This design was run with a modified .lib file in place of the original IHP SG13G2 PDK's. Gate delays, capacitances and power were changed (see the excerpt below), so these are not the results of the original IHP SG13G2. The PDK's .lef, .gds and wire RC files are unchanged.

<file path="src/rtl/hazard_pkg.sv">
// Shared encodings for the ID/EX hazard detector: FSM states, stall cause codes
// and the operand-match helper used by the load-use compare.
package hazard_pkg;

    typedef enum logic [1:0] {
        IDLE     = 2'd0,
        LU_WAIT  = 2'd1,
        DIV_BUSY = 2'd2
    } hazard_state_e;

    typedef enum logic [1:0] {
        CAUSE_NONE = 2'b00,
        CAUSE_LOAD = 2'b01,
        CAUSE_DIV  = 2'b10
    } stall_cause_e;

    localparam logic [4:0] REG_X0 = 5'd0;

    // x0 is hardwired to zero, so a write to it can never feed a later read.
    function automatic logic reg_dep(input logic       used,
                                     input logic [4:0] rs,
                                     input logic [4:0] rd);
        return used && (rs == rd) && (rd != REG_X0);
    endfunction

endpackage

</file>
<file path="src/rtl/sat_counter.sv">
// Saturating up-counter with synchronous clear; holds at all-ones instead of wrapping.
module sat_counter #(
    parameter int W = 32
) (
    input  logic         clk,
    input  logic         clr_i,
    input  logic         inc_i,
    output logic [W-1:0] count_o
);

    logic [W-1:0] count_q;
    logic [W-1:0] count_d;

    always_comb begin
        count_d = count_q;
        if (inc_i && (count_q != {W{1'b1}})) begin
            count_d = count_q + W'(1);
        end
    end

    always_ff @(posedge clk) begin
        if (clr_i) begin
            count_q <= '0;
        end else begin
            count_q <= count_d;
        end
    end

    assign count_o = count_q;

endmodule

</file>
<file path="src/rtl/hazard_detection_unit.sv">
// Load-use and multi-cycle divide stall generator between ID and EX, with a
// saturating count of stalled cycles.
//
//   state    | meaning
//   ---------+--------------------------------------------------------------
//   IDLE     | no sequence in progress; new hazards may be raised
//   LU_WAIT  | load-use stall issued; ID/EX held, release cycle, hazard masked
//   DIV_BUSY | divide occupies EX; stall while div_cnt != 0, then release
module hazard_detection_unit
    import hazard_pkg::*;
#(
    parameter int DIV_LATENCY = 34,
    parameter int CNT_W       = 32
) (
    input  logic             clk,
    input  logic             reset,
    input  logic [4:0]       id_rs1,
    input  logic [4:0]       id_rs2,
    input  logic             id_rs1_used,
    input  logic             id_rs2_used,
    input  logic [4:0]       ex_rd,
    input  logic             ex_mem_read,
    input  logic             ex_div_start,
    input  logic [1:0]       branch_jump_ex,
    input  logic             pc_sel_ex,
    output logic             stall_pipeline,
    output logic [1:0]       stall_cause,
    output logic             hazard_busy,
    output logic [CNT_W-1:0] stall_cycles
);

    // The first divide stall is issued from IDLE, so the counter covers the rest.
    localparam bit         DIV_STALLS = (DIV_LATENCY > 1);
    localparam logic [5:0] DIV_RELOAD = DIV_STALLS ? 6'(DIV_LATENCY - 2) : 6'd0;

    hazard_state_e state_q;
    hazard_state_e state_d;
    logic [5:0]    div_cnt_q;
    logic [5:0]    div_cnt_d;
    stall_cause_e  cause;
    logic          stall;
    logic          flush;
    logic          load_use;

    assign flush    = pc_sel_ex && (branch_jump_ex != 2'b00);
    assign load_use = ex_mem_read &&
                      (reg_dep(id_rs1_used, id_rs1, ex_rd) ||
                       reg_dep(id_rs2_used, id_rs2, ex_rd));

    always_comb begin
        state_d   = state_q;
        div_cnt_d = div_cnt_q;
        stall     = 1'b0;
        cause     = CAUSE_NONE;
        unique case (state_q)
            IDLE: begin
                if (flush) begin
                    state_d = IDLE;
                end else if (load_use) begin
                    stall   = 1'b1;
                    cause   = CAUSE_LOAD;
                    state_d = LU_WAIT;
                end else if (ex_div_start && DIV_STALLS) begin
                    stall     = 1'b1;
                    cause     = CAUSE_DIV;
                    div_cnt_d = DIV_RELOAD;
                    state_d   = DIV_BUSY;
                end
            end
            LU_WAIT: begin
                state_d = IDLE;
            end
            DIV_BUSY: begin
                if (flush) begin
                    div_cnt_d = 6'd0;
                    state_d   = IDLE;
                end else if (div_cnt_q != 6'd0) begin
                    stall     = 1'b1;
                    cause     = CAUSE_DIV;
                    div_cnt_d = div_cnt_q - 6'd1;
                end else begin
                    state_d = IDLE;
                end
            end
            default: begin
                div_cnt_d = 6'd0;
                state_d   = IDLE;
            end
        endcase
        // A reset cycle must never leak a stall from an aborted sequence.
        if (reset) begin
            stall = 1'b0;
            cause = CAUSE_NONE;
        end
    end

    always_ff @(posedge clk) begin
        if (reset) begin
            state_q   <= IDLE;
            div_cnt_q <= 6'd0;
        end else begin
            state_q   <= state_d;
            div_cnt_q <= div_cnt_d;
        end
    end

    assign stall_pipeline = stall;
    assign stall_cause    = cause;
    assign hazard_busy    = (state_q != IDLE);

    sat_counter #(
        .W(CNT_W)
    ) u_stall_cnt (
        .clk    (clk),
        .clr_i  (reset),
        .inc_i  (stall),
        .count_o(stall_cycles)
    );

endmodule

</file>
<file path="config.mk">
export PLATFORM = ihp-sg13g2
export DESIGN_NAME = hazard_detection_unit
export DESIGN_NICKNAME = d
export VERILOG_FILES = /design/src/rtl/hazard_pkg.sv /design/src/rtl/sat_counter.sv /design/src/rtl/hazard_detection_unit.sv
export SDC_FILE = /design/constraint.sdc
export NUM_CORES = 1
export LEC_CHECK = 0
export BUFFER_PORTS_ARGS = -buffer_cell sg13g2_buf_2
export CORE_ASPECT_RATIO = 1.2
export CORE_MARGIN = 20
export CORE_UTILIZATION = 44
export DETAILED_ROUTE_END_ITERATION = 7
export GPL_TIMING_DRIVEN = 1
export LIB_FILES = /design/modified/sg13g2_stdcell_typ_1p20V_25C.lib
export PLACE_DENSITY = 0.66
export SLEW_MARGIN = 20
export SYNTH_ARGS = -nofsm -noshare
export SYNTH_HDL_FRONTEND = slang
export SYNTH_HIERARCHICAL = 1
export SYNTH_SLANG_ARGS = --single-unit
</file>
<file path="constraint.sdc">
create_clock -name clk -period 2.7 [get_ports clk]
set_clock_uncertainty 0.05 [all_clocks]
set_input_delay 0.135 -clock clk [delete_from_list [all_inputs] [get_ports clk]]
set_output_delay 0.135 -clock clk [all_outputs]
set_load 0.05 [all_outputs]
</file>
<file path="ihp-sg13g2_excerpts/config.mk">
# Excerpt of ihp-sg13g2/config.mk
# The design's config.mk overrides what is set with ?=.
export DONT_USE_CELLS += \
sg13g2_lgcp_1 \
sg13g2_sighold \
sg13g2_slgcp_1 \
sg13g2_dfrbp_2
export IO_PLACER_V ?= Metal2
export IO_PLACER_H ?= Metal3
export MIN_ROUTING_LAYER    ?= Metal2
export MAX_ROUTING_LAYER    ?= Metal5
</file>
<file path="ihp-sg13g2_excerpts/tech.lef">
# Excerpt of ihp-sg13g2/lef/sg13g2_tech.lef
LAYER Metal2
  TYPE ROUTING ;
  DIRECTION VERTICAL ;
  PITCH 0.48 ;
  WIDTH 0.20 ;
END Metal2
LAYER Metal3
  TYPE ROUTING ;
  DIRECTION HORIZONTAL ;
  PITCH 0.42 ;
  WIDTH 0.20 ;
END Metal3
LAYER Metal4
  TYPE ROUTING ;
  DIRECTION VERTICAL ;
  PITCH 0.48 ;
  WIDTH 0.20 ;
END Metal4
LAYER Metal5
  TYPE ROUTING ;
  DIRECTION HORIZONTAL ;
  PITCH 0.42 ;
  WIDTH 0.20 ;
END Metal5
# Excerpt of ihp-sg13g2/lef/sg13g2_stdcell.lef
SITE CoreSite
  CLASS CORE ;
  SIZE 0.48 BY 3.78 ;
END CoreSite
</file>
<file path="ihp-sg13g2_excerpts/setRC.tcl">
# Excerpt of ihp-sg13g2/setRC.tcl
# kohm/um and pF/um, for estimates until the routed wires are extracted.
set_layer_rc -layer Metal2 -resistance 2.53519E-03 -capacitance 1.69121E-04
set_layer_rc -layer Metal3 -resistance 1.54329E-03 -capacitance 1.82832E-04
set_layer_rc -layer Metal4 -resistance 6.31424E-04 -capacitance 1.66454E-04
set_layer_rc -layer Metal5 -resistance 6.84051E-04 -capacitance 8.57431E-05
set_wire_rc -signal -resistance 2.07259E-03 -capacitance 1.73072E-04
set_wire_rc -clock -resistance 2.48603E-03 -capacitance 1.44812E-04
</file>
<file path="ihp-sg13g2_excerpts/modified/cells.lib">
/* Modified .lib (not the original IHP SG13G2 values) */
/* Excerpt of the modified library that the flow read. Cells: for some kinds of gate, the type with
   the most instances after synthesis (run 1). Some cells of the worst setup path after synthesis
   (run 1) are included. Delay tables are given for some arcs of that path, cut to the rows and
   columns near its slews and loads. Of an arc's conditions, only those that set its delay on the
   path are kept. Further tables are examples, with their first few index points only. Everything
   else is left out. */
/* /design/modified/sg13g2_stdcell_typ_1p20V_25C.lib (modified) */
library (sg13g2_stdcell_typ_1p20V_25C) {
  delay_model : table_lookup;
  capacitive_load_unit (1,pf);
  leakage_power_unit : "1pW";
  time_unit : "1ns";
  voltage_unit : "1V";
  input_threshold_pct_fall : 50;
  input_threshold_pct_rise : 50;
  nom_voltage : 1.2;
  output_threshold_pct_fall : 50;
  output_threshold_pct_rise : 50;
  slew_lower_threshold_pct_fall : 20;
  slew_lower_threshold_pct_rise : 20;
  slew_upper_threshold_pct_fall : 80;
  slew_upper_threshold_pct_rise : 80;
  power_lut_template (POWER_7x7ds1) {
    variable_1 : input_transition_time;
    variable_2 : total_output_net_capacitance;
  }
  lu_table_template (TIMING_DELAY_7x7ds1) {
    variable_1 : input_net_transition;
    variable_2 : total_output_net_capacitance;
  }
  power_lut_template (passive_POWER_7x1ds1) {
    variable_1 : input_transition_time;
  }
  cell (sg13g2_a21oi_1) {
    area : 9.072;
    cell_leakage_power : 85.8578;
    pin (Y) {
      direction : "output";
      function : "!((A1*A2)+B1)";
      timing () {
        related_pin : "A1";
        timing_sense : negative_unate;
        timing_type : combinational;
        cell_fall (TIMING_DELAY_7x7ds1) {
          index_1 ("0.0966, 0.174, 0.3294");
          index_2 ("0.001, 0.0234");
          values ( \
            "0.0658873, 0.169236", \
            "0.0833916, 0.204707", \
            "0.10764, 0.260882" \
          );
        }
      }
      internal_power () {
        related_pin : "B1";
        rise_power (POWER_7x7ds1) {
          index_1 ("0.0186, 0.0966, 0.174");
          index_2 ("0.001, 0.0234, 0.039");
          values ( \
            "0.00171973, 0.00206285, 0.0020312", \
            "0.00167415, 0.00187201, 0.00190884", \
            "0.00179224, 0.00181331, 0.00185893" \
          );
        }
      }
    }
    pin (A1) {
      direction : "input";
      capacitance : 0.00421949;
      rise_capacitance : 0.00418029;
      fall_capacitance : 0.00425869;
    }
    pin (A2) {
      direction : "input";
      capacitance : 0.00426929;
      rise_capacitance : 0.00433415;
      fall_capacitance : 0.00420442;
    }
    pin (B1) {
      direction : "input";
      capacitance : 0.00402961;
      rise_capacitance : 0.00412832;
      fall_capacitance : 0.00393091;
    }
  }
  cell (sg13g2_and2_1) {
    area : 9.072;
    cell_leakage_power : 174.765;
    pin (X) {
      direction : "output";
      function : "(A*B)";
      timing () {
        related_pin : "A";
        timing_sense : positive_unate;
        timing_type : combinational;
        cell_rise (TIMING_DELAY_7x7ds1) {
          index_1 ("0.0186, 0.0966");
          index_2 ("0.001, 0.0234, 0.039");
          values ( \
            "0.0696124, 0.141836, 0.187724", \
            "0.103412, 0.176657, 0.222466" \
          );
        }
      }
    }
    pin (A) {
      direction : "input";
      capacitance : 0.00264426;
      rise_capacitance : 0.00264614;
      fall_capacitance : 0.00264237;
    }
    pin (B) {
      direction : "input";
      capacitance : 0.00263756;
      rise_capacitance : 0.00269308;
      fall_capacitance : 0.00258205;
    }
  }
  cell (sg13g2_buf_4) {
    area : 14.5152;
    cell_leakage_power : 398.078;
    pin (X) {
      direction : "output";
      function : "A";
      timing () {
        related_pin : "A";
        timing_sense : positive_unate;
        timing_type : combinational;
        cell_rise (TIMING_DELAY_7x7ds1) {
          index_1 ("0.0966, 0.174, 0.3294");
          index_2 ("0.001, 0.0936");
          values ( \
            "0.0765422, 0.128761", \
            "0.0966069, 0.150507", \
            "0.126491, 0.18404" \
          );
        }
      }
    }
    pin (A) {
      direction : "input";
      capacitance : 0.00525705;
      rise_capacitance : 0.00548006;
      fall_capacitance : 0.00503406;
    }
  }
  cell (sg13g2_dfrbpq_1) {
    area : 48.9888;
    cell_leakage_power : 444.149;
    pin (Q) {
      direction : "output";
      function : "IQ";
      timing () {
        related_pin : "CLK";
        timing_sense : non_unate;
        timing_type : rising_edge;
        cell_rise (TIMING_DELAY_7x7ds1) {
          index_1 ("0.0186, 0.0966, 0.174");
          index_2 ("0.001, 0.0234");
          values ( \
            "0.129739, 0.183891", \
            "0.160923, 0.215553", \
            "0.182228, 0.236757" \
          );
        }
      }
    }
    pin (CLK) {
      direction : "input";
      capacitance : 0.00282507;
      rise_capacitance : 0.00302874;
      fall_capacitance : 0.00258746;
      internal_power () {
        rise_power (passive_POWER_7x1ds1) {
          index_1 ("0.0186, 0.0966");
          values ( \
            "0.0157969, 0.0152445" \
          );
        }
      }
    }
    pin (D) {
      direction : "input";
      capacitance : 0.00144801;
      rise_capacitance : 0.00143772;
      fall_capacitance : 0.00145831;
    }
    pin (RESET_B) {
      direction : "input";
      capacitance : 0.00518839;
      rise_capacitance : 0.00519852;
      fall_capacitance : 0.00517995;
    }
    ff (IQ,IQN) {
      clear : "RESET_B'";
      clocked_on : "CLK";
      next_state : "D";
    }
  }
  cell (sg13g2_inv_1) {
    area : 5.4432;
    cell_leakage_power : 37.8019;
    pin (Y) {
      direction : "output";
      function : "!(A)";
      timing () {
        related_pin : "A";
        timing_sense : negative_unate;
        timing_type : combinational;
        cell_rise (TIMING_DELAY_7x7ds1) {
          index_1 ("0.0186, 0.0966");
          index_2 ("0.001, 0.0234");
          values ( \
            "0.0226212, 0.0933866", \
            "0.0438167, 0.140117" \
          );
        }
      }
    }
    pin (A) {
      direction : "input";
      capacitance : 0.00381371;
      rise_capacitance : 0.00388254;
      fall_capacitance : 0.00374489;
    }
  }
  cell (sg13g2_nand2_1) {
    area : 7.2576;
    cell_leakage_power : 72.3086;
    pin (Y) {
      direction : "output";
      function : "!(A*B)";
    }
    pin (A) {
      direction : "input";
      capacitance : 0.00334768;
      rise_capacitance : 0.00339606;
      fall_capacitance : 0.0032993;
    }
    pin (B) {
      direction : "input";
      capacitance : 0.00345462;
      rise_capacitance : 0.00359139;
      fall_capacitance : 0.00331783;
    }
  }
  cell (sg13g2_nand4_1) {
    area : 10.8864;
    pin (Y) {
      direction : "output";
      function : "!(A*B*C*D)";
      timing () {
        related_pin : "D";
        timing_sense : negative_unate;
        timing_type : combinational;
        cell_fall (TIMING_DELAY_7x7ds1) {
          index_1 ("0.0186, 0.0966, 0.174");
          index_2 ("0.0234, 0.039");
          values ( \
            "0.206103, 0.302917", \
            "0.229088, 0.326187", \
            "0.247614, 0.345138" \
          );
        }
      }
    }
    pin (A) {
      direction : "input";
      capacitance : 0.00333039;
      rise_capacitance : 0.00336687;
      fall_capacitance : 0.00329391;
    }
    pin (B) {
      direction : "input";
      capacitance : 0.00349199;
      rise_capacitance : 0.0036041;
      fall_capacitance : 0.00337988;
    }
    pin (C) {
      direction : "input";
      capacitance : 0.00351372;
      rise_capacitance : 0.00364057;
      fall_capacitance : 0.00338688;
    }
    pin (D) {
      direction : "input";
      capacitance : 0.00347923;
      rise_capacitance : 0.00362067;
      fall_capacitance : 0.00333781;
    }
  }
  cell (sg13g2_nor2_1) {
    area : 7.2576;
    cell_leakage_power : 63.8511;
    pin (Y) {
      direction : "output";
      function : "!(A+B)";
    }
    pin (A) {
      direction : "input";
      capacitance : 0.00340556;
      rise_capacitance : 0.00337364;
      fall_capacitance : 0.00343748;
    }
    pin (B) {
      direction : "input";
      capacitance : 0.00326935;
      rise_capacitance : 0.0033519;
      fall_capacitance : 0.00318678;
    }
  }
  cell (sg13g2_nor4_2) {
    area : 21.7728;
    pin (Y) {
      direction : "output";
      function : "!(A+B+C+D)";
      timing () {
        related_pin : "B";
        timing_sense : negative_unate;
        timing_type : combinational;
        cell_rise (TIMING_DELAY_7x7ds1) {
          index_1 ("0.0966, 0.174");
          index_2 ("0.001, 0.0468, 0.078");
          values ( \
            "0.0830164, 0.256982, 0.373458", \
            "0.0934189, 0.270359, 0.387082" \
          );
        }
      }
    }
    pin (A) {
      direction : "input";
      capacitance : 0.00644995;
      rise_capacitance : 0.00637543;
      fall_capacitance : 0.00652445;
    }
    pin (B) {
      direction : "input";
      capacitance : 0.00640322;
      rise_capacitance : 0.00638379;
      fall_capacitance : 0.00642264;
    }
    pin (C) {
      direction : "input";
      capacitance : 0.00635271;
      rise_capacitance : 0.00638417;
      fall_capacitance : 0.00632125;
    }
    pin (D) {
      direction : "input";
      capacitance : 0.00619805;
      rise_capacitance : 0.00640492;
      fall_capacitance : 0.00599117;
    }
  }
  cell (sg13g2_o21ai_1) {
    area : 9.072;
    cell_leakage_power : 102.578;
    pin (Y) {
      direction : "output";
      function : "!((A1+A2)*B1)";
      timing () {
        related_pin : "A2";
        timing_sense : negative_unate;
        timing_type : combinational;
        cell_rise (TIMING_DELAY_7x7ds1) {
          index_1 ("0.0186, 0.0966, 0.174, 0.3294");
          index_2 ("0.001, 0.0234, 0.039");
          values ( \
            "0.0608232, 0.225019, 0.336685", \
            "0.0914133, 0.262072, 0.374105", \
            "0.112884, 0.298267, 0.410755", \
            "0.143859, 0.365552, 0.484669" \
          );
        }
      }
      internal_power () {
        related_pin : "B1";
        rise_power (POWER_7x7ds1) {
          index_1 ("0.0186, 0.0966");
          index_2 ("0.001, 0.0234, 0.039");
          values ( \
            "0.00253743, 0.0033069, 0.00329548", \
            "0.00230764, 0.00295326, 0.00301165" \
          );
        }
      }
    }
    pin (A1) {
      direction : "input";
      capacitance : 0.00364127;
      rise_capacitance : 0.00374131;
      fall_capacitance : 0.00354123;
    }
    pin (A2) {
      direction : "input";
      capacitance : 0.00360785;
      rise_capacitance : 0.00380974;
      fall_capacitance : 0.00340595;
    }
    pin (B1) {
      direction : "input";
      capacitance : 0.0034664;
      rise_capacitance : 0.00356359;
      fall_capacitance : 0.00336921;
    }
  }
  cell (sg13g2_or3_1) {
    area : 12.7008;
    cell_leakage_power : 125.581;
    pin (X) {
      direction : "output";
      function : "(A+B+C)";
      timing () {
        related_pin : "A";
        timing_sense : positive_unate;
        timing_type : combinational;
        cell_rise (TIMING_DELAY_7x7ds1) {
          index_1 ("0.0186, 0.0966, 0.174");
          index_2 ("0.001, 0.0234, 0.039");
          values ( \
            "0.0419617, 0.0859281, 0.11434", \
            "0.0685373, 0.11276, 0.141146", \
            "0.0866053, 0.131538, 0.159899" \
          );
        }
      }
    }
    pin (A) {
      direction : "input";
      capacitance : 0.00280177;
      rise_capacitance : 0.00281319;
      fall_capacitance : 0.00279035;
    }
    pin (B) {
      direction : "input";
      capacitance : 0.00272984;
      rise_capacitance : 0.00276953;
      fall_capacitance : 0.00269015;
    }
    pin (C) {
      direction : "input";
      capacitance : 0.00259533;
      rise_capacitance : 0.00269934;
      fall_capacitance : 0.00249132;
    }
  }
  cell (sg13g2_tiehi) {
    area : 7.2576;
    cell_leakage_power : 45.8722;
    pin (L_HI) {
      direction : "output";
      function : "1";
    }
  }
  cell (sg13g2_xor2_1) {
    area : 14.5152;
    cell_leakage_power : 194.058;
    pin (X) {
      direction : "output";
      function : "(A^B)";
      timing () {
        related_pin : "A";
        timing_sense : positive_unate;
        timing_type : combinational;
        when : "!B";
        cell_fall (TIMING_DELAY_7x7ds1) {
          index_1 ("0.0186, 0.0966");
          index_2 ("0.001, 0.0234");
          values ( \
            "0.0823975, 0.140239", \
            "0.109587, 0.168381" \
          );
        }
      }
    }
    pin (A) {
      direction : "input";
      capacitance : 0.00660706;
      rise_capacitance : 0.0066857;
      fall_capacitance : 0.00652841;
    }
    pin (B) {
      direction : "input";
      capacitance : 0.00590595;
      rise_capacitance : 0.00599929;
      fall_capacitance : 0.00581262;
    }
  }
}
</file>
(results with the modified .lib)
# [Yosys cells after proc, flatten, opt, wreduce, memory -nomap -nowiden]
# Cells that the tools add are included.
[word_totals] register_bits=40 latchBits=0 ram_bits=0 rom_bits=0 inputBits=24 output_inout_bits=36 wordCells=58 mem_count=0
[op_classes] add_sub_neg=2 multipliers=0 div=0 n_lt_le_gt_ge=0 eq_ne=11 shift=0 n_mux=26 bitwise_logic=1 n_reduce_logical=15
[op_table] operator="$add A32 B1 Y32 const B" n=1
[op_table] operator="$ne A32 B32 Y1 const B" n=1
[op_table] operator="$mux W6" n=5
[op_table] operator="$mux W2" n=11
[op_table] operator="$pmux W6 S3" n=1
[op_table] operator="$eq A5 B5 Y1" n=2
[op_table] operator="$pmux W2 S2" n=2
[op_table] operator="$logic_and A1 B1 Y1" n=7
[op_table] operator="$mux W1" n=6
[op_table] operator="$ne A2 B2 Y1 const B" n=3
[op_table] operator="$ne A3 B3 Y1 const B" n=2
[op_table] operator="$reduce_bool A6 Y1" n=1
[op_table] operator="$sub A6 B1 Y6 const B" n=1
[op_table] operator="$reduce_and A5 Y1" n=1
[op_table] operator="$reduce_bool A5 Y1" n=1
[op_table] operator="$ne A4 B4 Y1 const B" n=1
[op_table] operator="$reduce_bool A2 Y1" n=2
[op_table] operator="$eq A2 B1 Y1 const B" n=1
[op_table] operator="$eq A2 B2 Y1 const B" n=1
[op_table] operator="$logic_not A2 Y1" n=1
[op_table] operator="$pmux W1 S2" n=1
[op_table] operator="$reduce_and A2 Y1" n=1
[op_table] operator="$logic_or A1 B1 Y1" n=1
[op_table] operator="$not A1 Y1" n=1

# [Longest topological paths before layout]
# Gate-level depths: netlist (run 1).
[logic_depth] ltp_word=10 ltp_mapped=13 depth_no_buf=11

# [Modules after synthesis]
# The synthesis (run 1) kept the hierarchy.
[by_module_without_submodules] module="sat_counter" n_inst=1 cells_each=192 area_per_inst_um2=3135.3 seq_area_each_um2=1567.6
[by_module_without_submodules] module="hazard_detection_unit" n_inst=1 cells_each=90 area_per_inst_um2=1226.5 seq_area_each_um2=391.9

# [Least setup slack after synthesis (run 1)]
# No wires, ideal clock.
[synth_timing] path_kind="input-to-reg" start="input port ex_rd[3]" end="register u_stall_cnt.count_q[26], in the netlist u_stall_cnt/count_o[26]" arrival_time_ns=1.893 setup_slack_ns=0.652 stages=12 cell_sequence="xor2_1 -> nor4_1 -> a22oi_1 -> o21ai_1 -> nand2_1 -> a21oi_1 -> nand2_1 -> nor4_2 -> buf_4 -> nand4_1 -> o21ai_1 -> a21oi_1"
[synth_between] elab_chain_cells=10 elab_cells_between_ends=14 classes_between="eq/ne: 2; mux: 4; reduce/logical: 8"
[synth_rtl] element="start: declaration" line_no="hazard_detection_unit.sv:21" rtl="input logic [4:0] ex_rd,"
[synth_rtl] element="$eq A5 B5 Y1" line_no="hazard_pkg.sv:23" rtl="return used && (rs == rd) && (rd != REG_X0);"
[synth_rtl] element="$logic_and A1 B1 Y1 (2 in a row)" line_no="hazard_pkg.sv:23"
[synth_rtl] element="$logic_or A1 B1 Y1 (*)" line_no="hazard_detection_unit.sv:47" rtl="(reg_dep(id_rs1_used, id_rs1, ex_rd) ||"
[synth_rtl] element="$logic_and A1 B1 Y1 (*)" line_no="hazard_detection_unit.sv:46" rtl="assign load_use = ex_mem_read &&"
[synth_rtl] element="$mux W1 (*)" line_no="hazard_detection_unit.sv:59" rtl="end else if (load_use) begin"
[synth_rtl] element="$mux W1 (*)" line_no="hazard_detection_unit.sv:57" rtl="if (flush) begin"
[synth_rtl] element="$pmux W1 S2 (*)" line_no="hazard_detection_unit.sv:55" rtl="unique case (state_q)"
[synth_rtl] element="$mux W1 (*)" line_no="hazard_detection_unit.sv:91" rtl="if (reset) begin"
[synth_rtl] element="net stall_pipeline" line_no="hazard_detection_unit.sv:26" rtl="output logic stall_pipeline,"
[synth_rtl] element="$logic_and A1 B1 Y1 (*)" line_no="sat_counter.sv:16" rtl="if (inc_i && (count_q != {W{1'b1}})) begin"
[synth_rtl] element="end signal: assignment" line_no="sat_counter.sv:25" rtl="count_q <= count_d;"
[synth_rtl] element="end: declaration" line_no="sat_counter.sv:11" rtl="logic [W-1:0] count_q;"
# Mark *: on every way through the listed nets, which the timed path passes. The rest lies on a longest branch.
# A chain may end at the register's enable or synchronous reset.

# [Worst setup path after layout (run 1)]
[layout_timing] start="input port ex_rd[3]" end="register u_stall_cnt.count_q[27], in the netlist u_stall_cnt/count_o[27]"
[layout_between] elab_chain_cells=10 elab_cells_between_ends=14 classes_between="eq/ne: 2; mux: 4; reduce/logical: 8"
[layout_rtl] element="$eq A5 B5 Y1" line_no="hazard_pkg.sv:23"
[layout_rtl] element="$logic_and A1 B1 Y1 (2 in a row)" line_no="hazard_pkg.sv:23"
[layout_rtl] element="$logic_or A1 B1 Y1 (*)" line_no="hazard_detection_unit.sv:47"
[layout_rtl] element="$logic_and A1 B1 Y1 (*)" line_no="hazard_detection_unit.sv:46"
[layout_rtl] element="$mux W1 (*)" line_no="hazard_detection_unit.sv:59"
[layout_rtl] element="$mux W1 (*)" line_no="hazard_detection_unit.sv:57"
[layout_rtl] element="$pmux W1 S2 (*)" line_no="hazard_detection_unit.sv:55"
[layout_rtl] element="$mux W1 (*)" line_no="hazard_detection_unit.sv:91"
[layout_rtl] element="$logic_and A1 B1 Y1 (*)" line_no="sat_counter.sv:16"
# Mark *: on every way between the ends. The rest lies on a longest branch, timed or not.

# [The excerpt's cells in the synthesized netlist (run 1)]
[synth_cell_usage] cell_type="dfrbpq_1" n=40 area_um2=1959.6
[synth_cell_usage] cell_type="o21ai_1" n=30 area_um2=272.2
[synth_cell_usage] cell_type="a21oi_1" n=22 area_um2=199.6
[synth_cell_usage] cell_type="nand2_1" n=22 area_um2=159.7
[synth_cell_usage] cell_type="inv_1" n=18 area_um2=98.0
[synth_cell_usage] cell_type="nor2_1" n=17 area_um2=123.4
[synth_cell_usage] cell_type="nand4_1" n=14 area_um2=152.4
[synth_cell_usage] cell_type="xor2_1" n=13 area_um2=188.7
[synth_cell_usage] cell_type="or3_1" n=12 area_um2=152.4
[synth_cell_usage] cell_type="and2_1" n=11 area_um2=99.8
[synth_cell_usage] cell_type="buf_4" n=3 area_um2=43.5
[synth_cell_usage] cell_type="tiehi" n=2 area_um2=14.5
[synth_cell_usage] cell_type="nor4_2" n=1 area_um2=21.8
[synth_cell_usage] cell_type="types not in the excerpt (21)" n=77 area_um2=876.3
[synth_cell_usage] cell_type="total" n=282 area_um2=4361.8

# [Worst setup path after synthesis (run 1), arc by arc]
# No wires, ideal clock.
[synth_launch] path_kind="input-to-reg" input_arrival_ns=0.1350
[synth_arcs] cell_type="xor2_1" arc="A to X" edge_in_out="fall to fall" in_slew_ns=0.0000 load_cap_pF=0.0034 arc_delay_ns=0.0820
[synth_arcs] cell_type="nor4_1" arc="A to Y" edge_in_out="fall to rise" in_slew_ns=0.0365 load_cap_pF=0.0043 arc_delay_ns=0.1015
[synth_arcs] cell_type="a22oi_1" arc="A1 to Y" edge_in_out="rise to fall" in_slew_ns=0.0854 load_cap_pF=0.0161 arc_delay_ns=0.1362
[synth_arcs] cell_type="o21ai_1" arc="A2 to Y" edge_in_out="fall to rise" in_slew_ns=0.1179 load_cap_pF=0.0036 arc_delay_ns=0.1175
[synth_arcs] cell_type="nand2_1" arc="B to Y" edge_in_out="rise to fall" in_slew_ns=0.0898 load_cap_pF=0.0042 arc_delay_ns=0.0573
[synth_arcs] cell_type="a21oi_1" arc="A2 to Y" edge_in_out="fall to rise" in_slew_ns=0.0346 load_cap_pF=0.0622 arc_delay_ns=0.4010
[synth_arcs] cell_type="nand2_1" arc="B to Y" edge_in_out="rise to fall" in_slew_ns=0.5099 load_cap_pF=0.0199 arc_delay_ns=0.2088
[synth_arcs] cell_type="nor4_2" arc="B to Y" edge_in_out="fall to rise" in_slew_ns=0.1486 load_cap_pF=0.0090 arc_delay_ns=0.1209
[synth_arcs] cell_type="buf_4" arc="A to X" edge_in_out="rise to rise" in_slew_ns=0.1001 load_cap_pF=0.0353 arc_delay_ns=0.0968
[synth_arcs] cell_type="nand4_1" arc="D to Y" edge_in_out="rise to fall" in_slew_ns=0.0369 load_cap_pF=0.0235 arc_delay_ns=0.2121
[synth_arcs] cell_type="o21ai_1" arc="A2 to Y" edge_in_out="fall to rise" in_slew_ns=0.2275 load_cap_pF=0.0042 arc_delay_ns=0.1516
[synth_arcs] cell_type="a21oi_1" arc="A1 to Y" edge_in_out="rise to fall" in_slew_ns=0.1139 load_cap_pF=0.0015 arc_delay_ns=0.0720
[synth_path_end] arrival_time_ns=1.8928 t_required_ns=2.5448 setup_slack_ns=0.6520

(results with the modified .lib)
==> run metrics, run 1 <==
outcome=finished clean; max-fanout violation count=0; Resize count post-CTS=0; Die Area=19500 µm²; Least-Margin Pin Slew=0.403 ns; Synth top area share=0.449; slack of the critical path=0.761 ns; CP Class=in2reg; Combinational Power Share=0.059; multiplexer share of the synthesized area=0; Sum Neg Setup Slack=0 ns; HPWL after DPL=6.72 mm; YS warnings=4; Slew Limit Fails=0; Setup Buffers After CTS=0; DP Area=5140 µm²; tap cells=0; Yosys cell types=34; sequential share of power=0.755; largest net degree at the start of global routing=9; Place WS=0.597 ns; synth top area cells=dfrbpq_1 (45%), o21ai_1 (6.2%), a21oi_1 (4.6%), xor2_1 (4.3%), nand2_1 (3.7%); RSZ-0062 raised after global routing=false; Final Instance Area=5270 µm²; area delta synth->final=20.9%; grt total ovfl=0; compound-cell area share of the yosys netlist=0.131; crit end category=flop; clock share of power=0.186; cell area after synthesis=4360 µm²; worst skew pair latency=0.16 ns; TritonCTS sink count=40; # IOs=60; Die Y=149 µm; Top FF cell, synth=dfrbpq_1; FF-to-FF setup slack=0.77 ns; Slew Limit Headroom=0.839; via count=2251; CTS buffer count=9; Placer Congestion=0.577; initial core utilization=0.454; Mapped Cells=282; initial antenna violation count=0; Hold WS=0.160 ns; remaining antenna violation count after routing=0; flops & latches, synth=40; Antenna diodes=0; Clock Tree Buf Depth=2; drt pass-1 iters=4; WP data arrival=1.94 ns; P_leak=238 nW; register area share after synthesis=0.449; Cell Int Power=0.00134 W; final hold violations=0; syn_area_per_cell=15.5 µm²; Tmin final=1.94 ns; cell taking the most area after synthesis=dfrbpq_1; fmax=0.516 GHz; vias in the first global route=2191; all-layer global routing usage=0.0604; Core Util, Final=0.549; period utilization=0.718; routed wire length=8.37 mm; Sw Share=0.130; Pwr Density=292 nW/µm²; WP data required=2.70 ns; Die Span X=131 µm; Residual DRC=0; combinational family with the most area after synthesis=simple AND/OR/NAND/NOR gates; synthesized-area fraction occupied by and/or/nand/nor cells=0.304; first-pass GRT wire length=13.2 mm; max capacitance violation total=0; layout cell share with drive strength beyond 1=0.195; Worst Hold Class=in2reg; starting DRC count in detailed routing=129; CTS tree=done; Root Buffer=buf_4; # setup viols final=0; vias per cell=5.79; Port-buffer cells=59; WL per Instance=21.5 µm; Final #Nets=415; post-synthesis xor/xnor area fraction=0.0666; Worst IR Drop VDD=1510 µV; Rows=28; H-tree levels=3; # hold bufs at CTS=0; Net Sw Power=0.000200 W; worst-path fanout max=8; Core Footprint=9600 µm²; CP startpoint kind=input port; CTS clk-pin slew, worst paths=0.03 ns
==> synthesized netlist by cell type, types with 5 or more instances <==
master,count
xor2_1,13
inv_1,18
o21ai_1,30
and2_1,11
nor3_1,11
a221oi_1,5
nor4_1,6
nor2_1,17
and3_1,6
dfrbpq_1,40
a21oi_1,22
nand2_1,22
nand3_1,13
xnor2_1,7
nand4_1,14
or3_1,12
==> worst paths after layout <==
kind,end,depth (start not counted),startpoint
max reg2reg,u_stall_cnt/count_o[27],10,state_q[0]
max,u_stall_cnt/count_o[27],13,ex_rd[3]
min reg2reg,div_cnt_q[1],2,div_cnt_q[1]
min,state_q[0],3,ex_mem_read
==> power by group through the flow <==
stage / clock network, W / logic, W / registers, W
after global placement: 0 / 0.0000892 / 0.00117
after CTS: 0.000297 / 0.0000895 / 0.00116
final: 0.000287 / 0.0000905 / 0.00116
after floorplan: 0 / 0.0000582 / 0.00118
after global routing: 0.000318 / 0.0000989 / 0.00116
after detailed placement: 0 / 0.0000893 / 0.00117
==> cell usage in the layout (no fill, tap or decap), drive strengths merged, types with 11 or more instances in the layout <==
| master | n |
|---|---|
| inv | 18 |
| or3 | 15 |
| tiehi | 40 |
| o21ai | 30 |
| nand2 | 23 |
| nor2 | 17 |
| and2 | 11 |
| nor3 | 12 |
| dfrbpq | 40 |
| xor2 | 13 |
| buf | 78 |
| nand3 | 13 |
| nand4 | 14 |
| a21oi | 23 |
==> worst max-delay path, cell delays in order <==
cell	delay, ns
buf_2	0.05
xor2_1	0.09
nor4_1	0.12
a22oi_1	0.18
o21ai_1	0.14
nand2_1	0.07
a21oi_1	0.18
nand2_1	0.17
nor4_2	0.15
buf_1	0.14
nand4_1	0.27
o21ai_1	0.18
a21oi_1	0.08
==> final cells by class <==
type                    instances  area, µm²
fillers                       569       4330
multi-input cells             213       2190
flip-flops and latches         40       1960
repair buffers                 69        608
tie cells                      40        290
clock buffers                   9        131
inverters                      18       98.0
==> metal layers <==
metal	share of wire	GRT usage	wire length, µm
Metal5	0.0012	0	10
Metal4	0.029	0	240
Metal3	0.42	0.0890	3500
Metal2	0.55	0.163	4610
==> per-stage QoR <==
| stage | total power (W) | std cells |
|---|---|---|
| after global placement | 0.00126 | 380 |
| after global routing | 0.00158 | 389 |
| after detailed placement | 0.00126 | 380 |
| after CTS | 0.00155 | 389 |
| after floorplan | 0.00123 | 320 |
| final | 0.00154 | 389 |
==> flip-flops by register name, summed over array words and instances, names as in the netlist <==
signal	cells
div_cnt_q	6
state_q	2
u_stall_cnt/count_o	32
==> cell families (layout without fill, tap and decap cells) <==
kind of cell | Yosys count | after routing
DFF | 40 | 40
other | 2 | 40
AOI/OAI and AO/OA | 59 | 59
xor gates and xnor gates | 20 | 20
and+or+nand+nor | 134 | 134
buffers and inverters | 27 | 96
Power figures use the tool's default switching activity.
==> inputs of run 2 (changes only) <==
ABC_AREA = 1   (was default)
PLACE_DENSITY = 0.68   (was 0.66)
clock period = 1.6 ns   (was 2.7 ns; I/O delays follow)
(results with the modified .lib)
==> run metrics, run 2 <==
outcome=finished clean (unchanged); TritonCTS sink count=40 (unchanged); initial antenna violation count=0 (unchanged); crit-path leading delay family=simple AND/OR/NAND/NOR gates (unchanged); largest net degree at the start of global routing=9 (unchanged); clock share of power=0.176 (was 0.186); FF-to-FF Start=u_stall_cnt/count_o[2] (was state_q[0]); remaining antenna violation count after routing=0 (unchanged); area of the multi-input gates=2620 µm² (was 2190 µm²); reg-to-reg endpoint=u_stall_cnt/count_o[27] (unchanged); Slew Limit Headroom=0.924 (was 0.839); Residual DRC=0 (unchanged); period utilization=0.920; worst skew pair latency=0.16 ns (about the same); slowest CP cell=dfrbpq_2 (was nand4_1); Antenna diodes=0 (unchanged); Register-to-Register Path Depth=16 (was 10); Pwr Density=518 nW/µm² (was 292 nW/µm²); sequential share of power=0.679 (was 0.755); Die Y=156 µm (was 149 µm); Core Footprint=10500 µm² (was 9600 µm²); flops & latches, synth=40 (unchanged); area delta synth->final=23.2% (was 20.9%); # IOs=60 (unchanged); synth top area cells=dfrbpq_1 (40%), nor2_1 (16%), nor3_1 (13%), inv_1 (4.5%), nor2b_1 (4.2%) (was dfrbpq_1 (45%), o21ai_1 (6.2%), a21oi_1 (4.6%), xor2_1 (4.3%), nand2_1 (3.7%)); CP Class=reg2reg (was in2reg); Die Span X=137 µm (was 131 µm); Worst Hold Class=in2reg (unchanged); Yosys cell types=29 (was 34); top-count cell post-synth=nor2_1 (was dfrbpq_1); starting DRC count in detailed routing=107 (was 129); drt pass-1 iters=4 (unchanged); Post-synth top cells=nor2_1 (111), nor3_1 (69), inv_1 (41) (was dfrbpq_1 (40), o21ai_1 (30), a21oi_1 (22), nand2_1 (22), inv_1 (18)); FF-to-FF setup slack=0.13 ns (was 0.77 ns); Rows=29 (was 28); Cell Int Power=0.00253 W (was 0.00134 W); via count=2647 (was 2251); CTS tree=done (unchanged); final hold violations=0 (unchanged); fillers=634 (was 569); # setup viols final=0 (unchanged); all-layer global routing usage=0.0632 (was 0.0604); vias in the first global route=2589 (was 2191); first-pass GRT wire length=15.1 mm (was 13.2 mm); commonest non-fill, non-tap cells in the layout=nor2_1 (111), nor3_1 (69), buf_2 (63), inv_1 (40), tiehi (40) (was buf_2 (59), dfrbpq_1 (40), tiehi (40), o21ai_1 (30)); register area share after synthesis=0.398 (was 0.449); Mapped Cells=384 (was 282); syn_area_per_cell=12.8 µm² (was 15.5 µm²); Least-Margin Pin Slew=0.190 ns (was 0.403 ns); Net Sw Power=0.000606 W (was 0.000200 W); Synth top area share=0.398 (was 0.449); Combinational Power Share=0.145 (was 0.059); Sw Share=0.193 (was 0.130); initial core utilization=0.467 (was 0.454); Port-buffer cells=59 (unchanged); worst-path fanout max=5 (was 8); Top FF cell, synth=dfrbpq_1 (unchanged); max-fanout violation count=0 (unchanged); grt total ovfl=0 (unchanged); cell area after synthesis=4920 µm² (was 4360 µm²); Die Area=21300 µm² (was 19500 µm²); HP Start=ex_div_start (was ex_mem_read); Largest register FFs=32 (unchanged); Crit path largest cell delay=0.19 ns (was 0.27 ns); CP cell instances=inv_4 -> nor3_2 -> nand3_1 -> buf_2 -> nor3_2 -> nand3_1 -> nor3_2 -> nand3_1 -> nor3_2 -> nand3_1 -> nor3_2 -> nand3_1 -> nand2_2 -> nor2b_1 -> nor2_1 -> nor2b_1 (was buf_2 -> xor2_1 -> nor4_1 -> a22oi_1 -> o21ai_1 -> nand2_1 -> a21oi_1 -> nand2_1 -> nor4_2 -> buf_1 -> nand4_1 -> o21ai_1 -> a21oi_1); Worst IR Drop VDD=4810 µV (was 1510 µV); Final #Nets=535 (was 415); Final Instance Area=6060 µm² (was 5270 µm²); P_leak=243 nW (was 238 nW); max capacitance violation total=0 (unchanged); total power=0.00314 W (was 0.00154 W); CTS buffer count=9 (unchanged); tap cells=0 (unchanged); Hold Path Stages=3 (unchanged); fmax=0.679 GHz; cell taking the most area after synthesis=dfrbpq_1 (unchanged); HPWL after DPL=7.68 mm (was 6.72 mm); H-tree levels=3 (unchanged); Slew Limit Fails=0 (unchanged); Tmin final=1.47 ns; crit end category=flop (unchanged); hold endpoint=state_q[1] (was state_q[0]); Placer Congestion=0.549 (was 0.577); YS warnings=4 (unchanged); WP data arrival=1.49 ns (was 1.94 ns); RSZ-0062 raised after global routing=true (was false); CP startpoint kind=flop (was input port); buffers and inverters on the worst path=2 (unchanged); routed wire length=9.43 mm (was 8.37 mm); WP data required=1.62 ns (was 2.70 ns); Sequential Area=1970 µm² (was 1960 µm²); layout cell share with drive strength beyond 1=0.196 (was 0.195); Clock Tree Buf Depth=2 (unchanged); DP Area=5820 µm² (was 5140 µm²); WL per Instance=18.3 µm (was 21.5 µm); CTS clk-pin slew, worst paths=0.03 ns (about the same); vias per cell=5.14 (was 5.79); most common cell after layout, fill and taps aside=nor2_1 (was buf_2); Root Buffer=buf_4 (unchanged)
-- run 2: tightest hold or removal path, delay by kind of cell --
family                 cells  cell delay [ns]
AND/OR/NAND/NOR            1             0.04
AO/OA/AOI/OAI              1             0.09
buffers and inverters      1             0.04
-- run 2: what timing repair did --
action                                 4_1_cts  5_1_grt
gates resized for setup                      0        3
setup buffers                                0        5
endpoints found under the hold margin        3        0
setup endpoints to repair                    0       32
hold buffers                                 1        0
-- run 2: metal layers --
layer	routed length, µm	GRT usage
Metal5	0	0
Metal2	5260	0.162
Metal4	203	0
Metal3	3970	0.0972
-- run 2: how the worst max path moves through the flow --
stage | depth (start not counted) | from | endpoint | slack [ns]
2_1_floorplan | 15 | u_stall_cnt/count_o[0] | u_stall_cnt/count_o[29] | 0.01
3_3_place_gp | 15 | u_stall_cnt/count_o[1] | u_stall_cnt/count_o[24] | 0.14
3_5_place_dp | 14 | u_stall_cnt/count_o[1] | u_stall_cnt/count_o[17] | 0.06
4_1_cts | 14 | u_stall_cnt/count_o[2] | u_stall_cnt/count_o[17] | 0.05
5_1_grt | 16 | u_stall_cnt/count_o[1] | u_stall_cnt/count_o[24] | -0.000003
6_report | 16 | u_stall_cnt/count_o[2] | u_stall_cnt/count_o[27] | 0.13
-- run 2: area by class of cell --
cell class              count  area share
inverters                  43      0.0401
multi-input cells         288       0.432
repair buffers             89       0.127
flip-flops and latches     40       0.325
clock buffers              15      0.0287
tie cells                  40      0.0479
-- run 2: cells by family after synthesis --
group                  count (synthesis)  share of synthesized area
AO/OA/AOI/OAI                          7                     0.0133
AND/OR/NAND/NOR                      261                      0.457
flip-flops                            40                      0.398
XOR/XNOR                              20                     0.0590
buffers and inverters                 54                     0.0693
other                                  2                    0.00295
-- run 2: power groups by stage --
stage / Combinational, W / Sequential (W) / Clock (W)
floorplan: 0.000238 / 0.00222 / 0
global placement: 0.000444 / 0.00215 / 0
detailed placement: 0.000451 / 0.00215 / 0
CTS: 0.000454 / 0.00213 / 0.000581
global route: 0.000499 / 0.00214 / 0.000621
finish: 0.000454 / 0.00213 / 0.000553
-- run 2: per-stage QoR --
step                cells  setup TNS, ns   util  setup WS, ns  hold slack (ns)
detailed placement    494              0  0.553        0.0627            0.164
CTS                   510              0  0.571        0.0548           0.0819
global route          515    -0.00000300  0.576   -0.00000300            0.102
finish                515              0  0.576         0.128           0.0930
global placement      494              0  0.553         0.140            0.162
floorplan             422              0      -        0.0131           0.0729
